**config.mk**
```make
export PLATFORM = asap7
export DESIGN_NAME = mix_column_engine
export DESIGN_NICKNAME = d
export VERILOG_FILES = /design/src/rtl/mix_column_engine.sv
export SDC_FILE = /design/constraint.sdc
export NUM_CORES = 1
export LEC_CHECK = 0
export BUFFER_PORTS_ARGS = -buffer_cell BUFx2_ASAP7_75t_R
export CAP_MARGIN = 20
export CORE_ASPECT_RATIO = 0.5
export CORE_MARGIN = 2
export CORE_UTILIZATION = 56
export CORNER = TC
export CTS_CLUSTER_DIAMETER = 25
export CTS_CLUSTER_SIZE = 14
export DETAILED_ROUTE_END_ITERATION = 7
export GPL_TIMING_DRIVEN = 0
export PLACE_DENSITY = 0.83
export SYNTH_ARGS = -nofsm -noshare
export SYNTH_HDL_FRONTEND = slang
export SYNTH_SLANG_ARGS = --single-unit
```
**constraint.sdc**
```tcl
# times in ps, capacitances in fF
create_clock -name clk -period 548 [get_ports clk]
set_clock_uncertainty 20 [all_clocks]
set_input_delay 109.6 -clock clk [delete_from_list [all_inputs] [get_ports clk]]
set_output_delay 109.6 -clock clk [all_outputs]
set_load 2 [all_outputs]
```
**src/rtl/mix_column_engine.sv**
```systemverilog
// Iterative AES MixColumns / InvMixColumns engine.
// Accepts a 128-bit state, transforms COLS_PER_CYCLE columns per clock and
// returns the result over a valid/ready handshake. The mode is chosen per state.
//
// Ports:
//   clk, rst_n             clock, asynchronous active-low reset
//   in_valid / in_ready    input handshake
//   in_state, in_inverse   state to transform (column j = [32j+31:32j], b0 = MSB)
//                          and mode (0 = MixColumns, 1 = InvMixColumns)
//   out_valid / out_ready  output handshake
//   out_state              transformed state, same layout as in_state
//   busy                   high while a state is held (BUSY or DONE)
module mix_column_engine #(
    parameter int unsigned COLS_PER_CYCLE = 1
) (
    input  logic         clk,
    input  logic         rst_n,
    input  logic         in_valid,
    output logic         in_ready,
    input  logic [127:0] in_state,
    input  logic         in_inverse,
    output logic         out_valid,
    input  logic         out_ready,
    output logic [127:0] out_state,
    output logic         busy
);

    localparam int unsigned CPC_SAFE  = (COLS_PER_CYCLE == 0) ? 1 : COLS_PER_CYCLE;
    localparam int unsigned NUM_STEPS = 4 / CPC_SAFE;
    localparam int unsigned STEP_W    = 2;
    localparam logic [STEP_W-1:0] LAST_STEP = STEP_W'(NUM_STEPS - 1);

    if (!(COLS_PER_CYCLE == 1 || COLS_PER_CYCLE == 2 || COLS_PER_CYCLE == 4)) begin : g_bad_param
        $error("mix_column_engine: COLS_PER_CYCLE must be 1, 2 or 4");
    end

    typedef enum logic [1:0] {
        ST_IDLE = 2'd0,
        ST_BUSY = 2'd1,
        ST_DONE = 2'd2
    } state_e;

    // GF(2^8) multiply by 2 modulo x^8+x^4+x^3+x+1
    function automatic logic [7:0] xtime(input logic [7:0] x);
        return {x[6:0], 1'b0} ^ (x[7] ? 8'h1b : 8'h00);
    endfunction

    // Forward MixColumns on one column, b0 in the top byte
    function automatic logic [31:0] mix_fwd(input logic [31:0] c);
        logic [7:0] b0, b1, b2, b3, t;
        b0 = c[31:24];
        b1 = c[23:16];
        b2 = c[15:8];
        b3 = c[7:0];
        t  = b0 ^ b1 ^ b2 ^ b3;
        return {b0 ^ t ^ xtime(b0 ^ b1),
                b1 ^ t ^ xtime(b1 ^ b2),
                b2 ^ t ^ xtime(b2 ^ b3),
                b3 ^ t ^ xtime(b3 ^ b0)};
    endfunction

    // Inverse = forward applied after a {5,0,4,0} pre-mix
    function automatic logic [31:0] mix_col(input logic [31:0] c, input logic inv);
        logic [7:0] u, v;
        logic [31:0] pre;
        u   = xtime(xtime(c[31:24] ^ c[15:8]));
        v   = xtime(xtime(c[23:16] ^ c[7:0]));
        pre = inv ? (c ^ {u, v, u, v}) : c;
        return mix_fwd(pre);
    endfunction

    state_e            state_q, state_d;
    logic [STEP_W-1:0] step_q, step_d;
    logic [127:0]      work_q, work_d;
    logic              mode_q, mode_d;
    logic              in_ready_q, out_valid_q, busy_q;

    logic [1:0]        col_idx [CPC_SAFE];
    logic [31:0]       col_res [CPC_SAFE];

    // Column mux: step k works on columns k*C .. k*C+C-1
    for (genvar i = 0; i < int'(CPC_SAFE); i++) begin : g_col
        assign col_idx[i] = 2'((32'(step_q) * CPC_SAFE) + 32'(i));
        assign col_res[i] = mix_col(work_q[{col_idx[i], 5'b0} +: 32], mode_q);
    end

    // Next-state and datapath update
    always_comb begin
        state_d = state_q;
        step_d  = step_q;
        work_d  = work_q;
        mode_d  = mode_q;
        unique case (state_q)
            ST_IDLE: begin
                // in_ready_q is low in the first clock after reset release
                if (in_valid && in_ready_q) begin
                    work_d  = in_state;
                    mode_d  = in_inverse;
                    step_d  = '0;
                    state_d = ST_BUSY;
                end
            end
            ST_BUSY: begin
                for (int i = 0; i < int'(CPC_SAFE); i++) begin
                    work_d[{col_idx[i], 5'b0} +: 32] = col_res[i];
                end
                step_d = step_q + STEP_W'(1);
                if (step_q == LAST_STEP) begin
                    state_d = ST_DONE;
                end
            end
            ST_DONE: begin
                if (out_valid_q && out_ready) begin
                    state_d = ST_IDLE;
                end
            end
            default: state_d = ST_IDLE;
        endcase
    end

    // State, datapath and registered handshake outputs
    always_ff @(posedge clk or negedge rst_n) begin
        if (!rst_n) begin
            state_q     <= ST_IDLE;
            step_q      <= '0;
            work_q      <= '0;
            mode_q      <= 1'b0;
            in_ready_q  <= 1'b0;
            out_valid_q <= 1'b0;
            busy_q      <= 1'b0;
        end else begin
            state_q     <= state_d;
            step_q      <= step_d;
            work_q      <= work_d;
            mode_q      <= mode_d;
            in_ready_q  <= (state_d == ST_IDLE);
            out_valid_q <= (state_d == ST_DONE);
            busy_q      <= (state_d != ST_IDLE);
        end
    end

    assign in_ready  = in_ready_q;
    assign out_valid = out_valid_q;
    assign out_state = work_q;
    assign busy      = busy_q;

endmodule

```
# After elaboration in Yosys (flattened, before gate mapping)
# Cells that the tools add are included.
[totals] reg_bits=136 latchBits=0 elab_cells=68 mem_bits_ro=0 in_bits=133 mem_bits_rw=0 n_memories=0
[classes] n_addsub=2 n_mul=0 n_mux=18 shifts=3 div=0 bitwise=25 reduce_logical=8 magnitude_cmp=0 eq_ne=5
[op_table] operator="$pmux W128 S2" n=1
[op_table] operator="$bwmux W128" n=1
[op_table] operator="$mux W128" n=1
[op_table] operator="$shift A32 B9 Y128 const A" n=1
[op_table] operator="$shiftx A128 B8 Y32" n=1
[op_table] operator="$shiftx A32 B9 Y128" n=1
[op_table] operator="$xor A8 B8 Y8" n=16
[op_table] operator="$xor A8 B5 Y8" n=8
[op_table] operator="$mux W5" n=8
[op_table] operator="$mux W32" n=1
[op_table] operator="$xor A32 B32 Y32" n=1
[op_table] operator="$neg A7 Y9" n=1
[op_table] operator="$mux W2" n=4
[op_table] operator="$eq A2 B2 Y1 const B" n=3
[op_table] operator="$pmux W2 S3" n=1
[op_table] operator="$logic_not A2 Y1" n=2
[op_table] operator="$pmux W2 S2" n=1
[op_table] operator="$reduce_and A2 Y1" n=2
[op_table] operator="$reduce_bool A2 Y1" n=2
[op_table] operator="$add A2 B1 Y2 const B" n=1
[op_table] operator="$eq A2 B1 Y1 const B" n=1
[op_table] operator="$logic_and A1 B1 Y1" n=2
[op_table] operator="$ne A2 B2 Y1 const B" n=1

# Depth between registers and ports, before layout
# Gate-level depths: netlist of the first run.
[depth] word_depth=16 depth_mapped=14 mapped_depth_nobuf=11

# Least setup slack after synthesis of the first run
# No wires, ideal clock.
[synth_timing] path_kind="register to register" from="register step_q[0]" to="register work_q[10] (netlist: out_state[10])" arrival_time_ps=439.0 path_stages_with_launch=14 n_path_buf=2 required_ps=506.7 setup_ps=21.3 setup_slack_ps=67.7 path_cell_list="DFFASRHQNx1 BUFx12f BUFx12f AND2x2 AO211x2 OA211x2 NOR2x2 XNOR2x1 NOR2x1 XOR2x2 XNOR2x2 XOR2x1 XNOR2x1 AO221x1"
[synth_between] elab_chain_len=15 elab_cells_between_ends=40
[synth_rtl] item="start, declared" line="73" source="logic [STEP_W-1:0] step_q, step_d;"
[synth_rtl] item="start signal, assigned" line="133" source="step_q <= step_d;"
[synth_rtl] item="$shiftx A128 B8 Y32" line="84" source="assign col_res[i] = mix_col(work_q[{col_idx[i], 5'b0} +: 32], mode_q);"
[synth_rtl] item="$xor A8 B8 Y8 (on tied branches)" line="66, 67"
[synth_rtl] item="$xor A8 B5 Y8 / $mux W5 (equally long branches)" line="45" source="return {x[6:0], 1'b0} ^ (x[7] ? 8'h1b : 8'h00);"
[synth_rtl] item="$mux W5 / $xor A8 B5 Y8 (equally long branches)" line="45"
[synth_rtl] item="$xor A8 B5 Y8" line="45"
[synth_rtl] item="$xor A32 B32 Y32" line="68" source="pre = inv ? (c ^ {u, v, u, v}) : c;"
[synth_rtl] item="$mux W32" line="68"
[synth_rtl] item="$xor A8 B8 Y8" line="55, 56"
[synth_rtl] item="$xor A8 B8 Y8 (2 in a row)" line="55" source="t = b0 ^ b1 ^ b2 ^ b3;"
[synth_rtl] item="$xor A8 B8 Y8 (on tied branches) (2 in a row)"
[synth_rtl] item="$shiftx A32 B9 Y128" line="105" source="work_d[{col_idx[i], 5'b0} +: 32] = col_res[i];"
[synth_rtl] item="$bwmux W128 (*)" line="105"
[synth_rtl] item="$pmux W128 S2 (*)" line="93" source="unique case (state_q)"
[synth_rtl] item="end signal, assigned" line="134" source="work_q <= work_d;"
[synth_rtl] item="end, declared" line="74" source="logic [127:0] work_q, work_d;"
# Every way passes the cells marked *; elsewhere a longest branch is shown, timed or not.
# A chain may end at the register's enable or synchronous reset.

# Worst setup path after layout of the first run
[layout_timing] from="register step_q[0]" to="register work_q[5] (netlist: out_state[5])"
# The elaborated chain is that of the path after synthesis.

==> results of run 1 <==
-- stage by stage --
stage	hold slack, ps	area [sq um]	util	setup TNS [ps]
floorplan	38.4	152	-	0
global placement	40.5	173	0.689	0
detailed placement	42.6	174	0.692	0
CTS	21.8	181	0.720	0
global route	21.5	182	0.723	-2.53
finish	22.5	182	0.723	-1.36
-- area by class of cell --
type                            count  area, sq um
Timing Repair Buffer              271         20.6
Tie cell                          135         5.90
Fill cell                        1233         69.8
Clock buffer                       22         6.01
Inverter                          137         6.08
Tap cell                           82         2.39
Buffer                             68         6.33
Sequential cell                   135         51.2
Multi-Input combinational cell    654         82.5
Clock inverter                     10        0.846
-- worst max path at each step --
stage                               end  slack [ps]  depth (start not counted)
final                      out_state[5]          -1                         13
after global routing       out_state[5]          -3                         13
after CTS                 out_state[37]         0.8                         13
after detailed placement  out_state[37]           2                         12
after global placement    out_state[37]           6                         12
after floorplan           out_state[10]          68                         13
-- repair_timing --
| item | CTS | global route |
|---|---|---|
| resized for setup | 1 | 10 |
| setup buffers | 0 | 6 |
| hold endpoints to repair | 0 | 0 |
| gates cloned | 0 | 0 |
| setup endpoints to repair | 2 | 13 |
| pin swaps | 0 | 6 |
-- metal layers --
metal / up-vias / track usage / share of wire
M3: 1729 / 0.250 / 0.43
M4: 322 / 0.0862 / 0.22
M6: 2 / 0 / 0.0020
M7: - / 0 / 0
M2: 6550 / 0.292 / 0.28
M1: 4042 / - / -
M5: 12 / 0.0659 / 0.075
-- placed cells by master (no fill, tap or decap), types with 5 or more instances in the layout --
| master | netlist | final |
|---|---|---|
| OR2x2 | 5 | 5 |
| TIEHIx1 | 1 | 135 |
| XOR2x2 | 28 | 28 |
| AOI211x1 | 10 | 10 |
| AND3x1 | 31 | 31 |
| INVx1 | 135 | 135 |
| XNOR2x1 | 36 | 36 |
| DFFASRHQNx1 | 135 | 135 |
| XOR2x1 | 9 | 9 |
| AO21x1 | 7 | 7 |
| AO211x2 | 16 | 16 |
| BUFx16f | 0 | 16 |
| AO221x1 | 126 | 126 |
| OA211x2 | 55 | 55 |
| OA21x2 | 10 | 10 |
| BUFx2 | 53 | 312 |
| BUFx4f | 2 | 7 |
| NAND2x1 | 54 | 54 |
| XNOR2x2 | 87 | 87 |
| BUFx3 | 7 | 12 |
| AND2x2 | 36 | 36 |
| NOR2x1 | 126 | 125 |
-- critical path: cells and delay by family (launching register included) --
kind	cells	cell delay [ps]
AOI/OAI and AO/OA	3	113
xor gates and xnor gates	5	170
buffers and inverters	2	56
DFF	1	73
and+or+nand+nor	3	77
-- cell families after synthesis --
| kind of cell | after synthesis | share of synthesized area |
|---|---|---|
| flops | 135 | 0.351 |
| simple gates | 261 | 0.158 |
| other cells | 1 | 0.000300 |
| compound gates | 233 | 0.227 |
| buf+inv | 206 | 0.0841 |
| xor+xnor | 160 | 0.180 |
-- flip-flops by register name, summed over array words and instances, names as in the netlist --
signal and count:
out_state 128, in_ready 1, mode_q 1, step_q 2, out_valid 1, state_q 1
busy 1
==> results by group, run 1 <==
Outcome
  • Run status: finished with violations
  • Failing checks: setup timing

Clock network
  • Worst skew pair latency: 84 ps
  • Root Buffer: BUFx8
  • CTS HTree Levels: 4
  • TritonCTS clock tree: built
  • CTS buffer count: 17
  • CTS Sinks: between 100 and 150
  • Worst-path clk slew: between 10 and 15 ps
  • CTS max path bufs: 2
  • Hold Buf Count CTS: 0

STA
  • Final Worst Setup Slack: -1.36 ps
  • RSZ-0062 raised after global routing: yes
  • Relative slew slack: 0.595
  • Crit path time final: between 500 and 600 ps
  • FMAX: 1820 MHz
  • Least-Margin Pin Slew: roughly 130 ps
  • Hold Vio Cnt, Final: 0
  • Slew Limit Fails: 0
  • Setup-failing EPs final: 1
  • Final period utilization: 1.00

Setup path
  • R2R cell count: 13
  • Reg-to-reg setup timing slack: -1 ps
  • CP max stage delay: roughly 73 ps
  • Crit Path Max Fanout: 10
  • Slowest stage cell, crit path: DFFASRHQNx1
  • Sequence of cells on the critical path: BUFx12f -> BUFx12f -> AND2x2 -> AO211x2 -> OA211x2 -> NOR2x2 -> XNOR2x1 -> XOR2x1 -> AND2x2 -> XOR2x2 -> XNOR2x2 -> XOR2x1 -> AO221x2
  • Reg2reg start: step_q[0]
  • Crit path launch type: flop
  • CP Launch Point: step_q[0]
  • Worst Setup Path Type: flop to flop
  • Worst EP required: roughly 590 ps
  • CP endpoint kind: flop
  • WP data arrival: roughly 600 ps
  • R2r endpoint: out_state[5]

Placed design
  • Placed insts: 1477
  • Detail Placement HPWL: roughly 4 mm
  • Pre-CTS WS: between 2 and 2.5 ps
  • Placer congestion estimate: 0.673
  • PortBufs: 263

Cells and area
  • Fraction of layout cells with a size suffix above 1: 0.431
  • Synth-to-Final Area Change: 24.6%
  • Post-Layout Cell Count: between 1500 and 2000
  • Antenna cell count: 0
  • Final Net Count: approximately 1600

GRT
  • Number of global-route vias before repair: 11200
  • GRT Overall Usage: 0.140
  • First-pass GRT wire length: 7.01 mm
  • Largest net degree at the start of global routing: 56
  • Gr ovfl total: 0

Drt
  • Post-DRT Antenna Nets: 0
  • Routed vias/inst: about 8.4
  • DR WL/cell: between 3 and 4 microns
  • M3 routed WL: between 2 and 2.5 mm
  • M2 WL: roughly 1.4 mm
  • M4 WL: around 1.1 mm
  • DRC: 0
  • Drt pass-1 iters: 5
  • Drt first-iter violations: between 500 and 600
  • WL final: around 5 mm
  • Vias: 12700

Logic synthesis
  • Share of the synthesized area in the top cell type: 0.351
  • Most used DFF post-synth: DFFASRHQNx1
  • Synth cell types: 34
  • Dominant cells by area after synthesis: DFFASRHQNx1, AO221x1, XNOR2x2
  • FF+latch count, synth: between 100 and 150
  • Share of synthesized flip-flops with an asynchronous set or reset: 1.00
  • Yosys top cell by area: DFFASRHQNx1
  • Mean Syn Cell Area: roughly 0.15 sq um
  • Sequential share of the synthesized area: 0.351
  • Synth cell count leaders: DFFASRHQNx1, INVx1, AO221x1, NOR2x1, XNOR2x2
  • Synth Instances: 996
  • Ys Warns: 1
  • Post-Syn Area: 146 sq um

Floorplanning
  • FP Rows: 41
  • IO Pins: roughly 260
  • Initial Utilization: 0.580
  • Die ar.: 414 sq um
  • Die height: 15.4 microns
  • Core area: approximately 250 sq um
  • DIE WIDTH: ~27 microns

Hold path
  • Hold WC Path Type: input port to async pin

Flow run
  • Max-cap viol count: 0
Power of run 1 is left out: the tool's default activity adds up to more than one toggle a clock period on the data nets, which glitch-free logic cannot reach.
==> run 2, diff against run 1 <==
- CORE_MARGIN: 2 -> 1
==> run 2 against run 1 <==
The run now ends clean; critical endpoint is now out_state[49]; critical path type unchanged; largest cell class unchanged; final area is 0.33% higher; register-to-register slack better by 2 ps; flip-flop and latch count stayed put; via count is 0.53% lower; final cell count is 0.13% lower; global-route usage is 3.2 points higher.
==> results by group, run 2 (synthesis gave the netlist of run 1 again) <==
Outcome
  • Run status: completed

GRT
  • GRT Overall Usage: 0.171
  • Largest net degree at the start of global routing: 60
  • Number of global-route vias before repair: ~11000
  • Gr ovfl total: 0
  • First-pass GRT wire length: ~6.8 mm

Hold path
  • Hold WC Path Type: input port to async pin

Cells and area
  • Final Net Count: 1550
  • # fillers: between 1000 and 1500
  • Post-Layout Cell Count: approximately 1500
  • Commonest non-fill, non-tap cells in the layout: BUFx2, INVx1, DFFASRHQNx1, TIEHIx1, AO221x1
  • Multi-input gate area: just over 80 sq um
  • Fraction of layout cells with a size suffix above 1: 0.430
  • Max reg flops: approximately 130
  • Synth-to-Final Area Change: 25.0%
  • Antenna cell count: 0
  • Seq. cell area: 51.2 sq um
  • Final core utilization: 0.723
  • Commonest non-fill, non-tap cell in the layout: BUFx2

Clock network
  • Worst-path clk slew: between 10 and 15 ps
  • Root Buffer: BUFx8
  • CTS max path bufs: 2
  • Worst skew pair latency: a little over 80 ps
  • TritonCTS clock tree: built
  • CTS buffer count: 17
  • CTS Sinks: around 140
  • CTS HTree Levels: 4

Drt
  • Post-DRT Antenna Nets: 0
  • Drt pass-1 iters: 4
  • Routed vias/inst: between 8 and 9
  • WL final: roughly 4.8 mm
  • Vias: 12600
  • DR WL/cell: around 3.2 microns
  • Drt first-iter violations: about 480
  • DRC: 0

STA
  • Setup-failing EPs final: 0
  • Slew Limit Fails: 0
  • Total Neg Setup Slack: 0 ps
  • Hold Vio Cnt, Final: 0
  • Crit path time final: 547 ps
  • Relative slew slack: 0.651
  • Final period utilization: 0.999
  • Least-Margin Pin Slew: 112 ps
  • FMAX: between 1500 and 2000 MHz
  • Fin Hold WS: approximately 17 ps

Placed design
  • Detail Placement HPWL: 3.73 mm
  • Placed insts: about 1500
  • PortBufs: between 200 and 300
  • Placer congestion estimate: about 0.68

Floorplanning
  • FP Rows: 41
  • Die height: 13.4 microns
  • DIE WIDTH: around 25 microns
  • Initial Utilization: 0.579
  • Core area: around 250 sq um
  • IO Pins: ~260
  • Die ar.: 333 sq um

Flow run
  • Max-cap viol count: 0

Setup path
  • CP endpoint kind: flop
  • Crit path launch type: flop
  • Crit Path Max Fanout: 10
  • Worst EP required: 586 ps
  • Reg-to-reg setup timing slack: 0.8 ps
  • Worst Setup Path Type: flop to flop
  • WP data arrival: between 500 and 600 ps
  • R2R cell count: 13
-- run 2: cell types whose count changed in the layout (fill, tap and decap cells not counted), sizes merged --
cell / previous run / this run
BUF: 361 / 366
INV: 147 / 140
-- run 2: final timing paths --
check                              from             to
setup / recovery              step_q[0]  out_state[49]
hold / removal                    rst_n  out_state[58]
setup reg to reg              step_q[0]  out_state[49]
hold reg to reg              state_q[0]      step_q[1]
max in group asynchronous         rst_n  out_state[97]
min in group clk           in_state[21]  out_state[21]
-- run 2: metal layers --
metal / wire [microns] / up-vias / part of all wire / track usage
M7: 0 / - / 0 / 0
M6: 5 / 2 / 0.0010 / 0
M3: 2060 / 1720 / 0.43 / 0.310
M1: - / 4040 / - / -
M5: 228 / 8 / 0.048 / 0.0548
M2: 1360 / 6578 / 0.29 / 0.385
M4: 1130 / 242 / 0.24 / 0.103
-- run 2: critical path, stage by stage (launching register included) --
cell         delay [ps]
DFFASRHQNx1          72
BUFx12f              30
BUFx12f              25
AND2x2               25
AO211x2              26
AOI211x1             36
NOR2x2               35
XNOR2x1              37
NOR2x1               26
XNOR2x2              47
XOR2x2               41
XNOR2x1              25
XNOR2x1              29
AO221x1              33
-- run 2: cell type report --
type | count | share of cell area
inverters | 137 | 0.0333
clock buffers | 29 | 0.0403
tie cells | 135 | 0.0324
well taps | 82 | 0.0131
clock inverters | 3 | 0.00136
plain buffers | 68 | 0.0348
multi-input cells | 654 | 0.452
flip-flops and latches | 135 | 0.281
repair buffers | 269 | 0.112
-- run 2: through the flow --
stage	worst slack (ps)	instance area [sq um]
final	0.819	182
after global routing	-2.22	182
after CTS	3.66	182
after detailed placement	3.03	174
after global placement	9.18	173
after floorplan	67.7	152
-- run 2: timing repair --
action | 4_1_cts | 5_1_grt
setup endpoints to repair | 2 | 9
setup buffers | 0 | 4
pin swaps | 0 | 5
endpoints found under the hold margin | 0 | 0
hold buffers | 0 | 0
gates resized for setup | 1 | 11
Power of run 2 is left out for the same reason.
==> run 3, diff against run 2 <==
- CORE_UTILIZATION: 56 -> 30
- GPL_TIMING_DRIVEN: 0 -> not set
- PLACE_DENSITY: 0.83 -> not set
==> run 3 against run 2 <==
Critical path type unchanged; wire length shrank 4.3%; via count is 7.3% lower; sequential share of layout area up 0.53 points; global-route usage shrank 8.0 points; clock-buffer cell count fell by 5; core utilization fell by 35 points; setup slack improved by 7.5 ps; flip-flop and latch count stayed put.
==> results by group, run 3 (synthesis gave the netlist of run 1 again) <==
Cells and area
  • Final Net Count: approximately 1500
  • Antenna cell count: 0
  • Max reg flops: approximately 130
  • Final core utilization: 0.373
  • # fillers: between 2000 and 2500
  • Commonest non-fill, non-tap cell in the layout: BUFx2
  • Multi-input gate area: approximately 83 sq um
  • Synth-to-Final Area Change: 22.7%
  • Seq. cell area: approximately 51 sq um
  • Commonest non-fill, non-tap cells in the layout: BUFx2, INVx1, DFFASRHQNx1, TIEHIx1
  • Fraction of layout cells with a size suffix above 1: 0.410

STA
  • Final Worst Setup Slack: between 8 and 9 ps
  • Slew Limit Fails: 0
  • Fin Hold WS: roughly 30 ps
  • Hold Vio Cnt, Final: 0
  • Relative slew slack: 0.228
  • Least-Margin Pin Slew: between 200 and 250 ps
  • Setup-failing EPs final: 0
  • Crit path time final: about 540 ps
  • RSZ-0062 raised after global routing: no
  • FMAX: 1850 MHz
  • Total Neg Setup Slack: 0 ps
  • Final period utilization: 0.985

Outcome
  • Run status: completed

Floorplanning
  • Die ar.: around 580 sq um
  • Initial Utilization: 0.304
  • Die height: roughly 18 microns
  • FP Rows: 57
  • IO Pins: about 260
  • Core area: roughly 480 sq um
  • DIE WIDTH: between 30 and 40 microns

Flow run
  • Max-cap viol count: 0

Clock network
  • Worst skew pair latency: around 80 ps
  • CTS Sinks: 135
  • CTS buffer count: 17
  • CTS max path bufs: 2
  • Hold Buf Count CTS: 0
  • Root Buffer: BUFx8
  • Worst-path clk slew: ~13 ps
  • TritonCTS clock tree: built
  • CTS HTree Levels: 4

Placed design
  • Pre-CTS WS: ~13 ps
  • Placer congestion estimate: 0.606
  • PortBufs: around 260
  • Detail Placement HPWL: approximately 3.4 mm

GRT
  • First-pass GRT wire length: roughly 6.4 mm
  • Number of global-route vias before repair: ~11000
  • Gr ovfl total: 0
  • Largest net degree at the start of global routing: 75
  • GRT Overall Usage: 0.0919

Drt
  • Vias: ~12000
  • M2 WL: between 1.5 and 2 mm
  • Routed vias/inst: ~7.6
  • Drt pass-1 iters: 4
  • Drt first-iter violations: 512
  • M4 WL: 434 microns
  • M3 routed WL: 2.31 mm
  • DR WL/cell: ~3.0 microns
  • WL final: ~4.6 mm
  • Post-DRT Antenna Nets: 0
  • DRC: 0

Setup path
  • Crit Path Max Fanout: between 40 and 50
  • Worst Setup Path Type: flop to flop
  • Crit path launch type: flop
  • WP data arrival: about 580 ps
  • CP Launch Point: step_q[0]
  • CP endpoint kind: flop
  • Reg2reg start: step_q[0]
  • Worst EP required: ~600 ps

Hold path
  • Hold WC Path Type: input port to async pin
run 3: changes by cell type in the layout (fill, tap and decap cells not counted), sizes merged:
cell  before  now
BUF      366  317
INV      140  143
run 3: final cells by class:
class,count,area share
flip-flops and latches,135,0.286
well taps,143,0.0233
multi-input cells,654,0.461
clock inverters,6,0.00269
clock buffers,24,0.0353
tie cells,135,0.0330
inverters,137,0.0340
repair buffers,293,0.125
run 3: metal layers:
metal,global-route usage,share of wire,vias up
M5,0.0328,0.063,4
M2,0.196,0.34,6457
M4,0.0213,0.095,317
M3,0.197,0.50,948
M6,0,0,0
M7,0,0,-
M1,-,-,3951
run 3: worst paths after layout:
kind                                  to  slack [ps]  depth (start not counted)
min                        out_state[58]          30                          1
max                         out_state[5]           8                         12
min reg2reg                    step_q[1]          43                          1
max reg2reg                 out_state[5]           8                         12
min in group clk           out_state[64]          37                          2
max in group asynchronous  out_state[24]         352                          2
run 3: what timing repair did:
item                       4_1_cts  5_1_grt
gates resized for setup          0        3
setup endpoints to repair        0       11
setup buffers                    0        5
run 3: worst max-delay path: stages (launching register included):
cell	delay (ps)
DFFASRHQNx1	67
BUFx10	38
AND2x2	41
AO211x2	26
OA211x2	45
NOR2x2	24
XNOR2x1	35
XNOR2x1	34
NOR2x1	22
XNOR2x2	40
XNOR2x1	25
XOR2x1	36
AO221x2	38
run 3: metrics by stage:
step	area (sq um)	cells
2_1_floorplan	152	1130
3_5_place_dp	172	1493
3_3_place_gp	172	1493
5_1_grt	179	1527
6_report	179	1527
4_1_cts	179	1523
Power of run 3 is left out for the same reason.
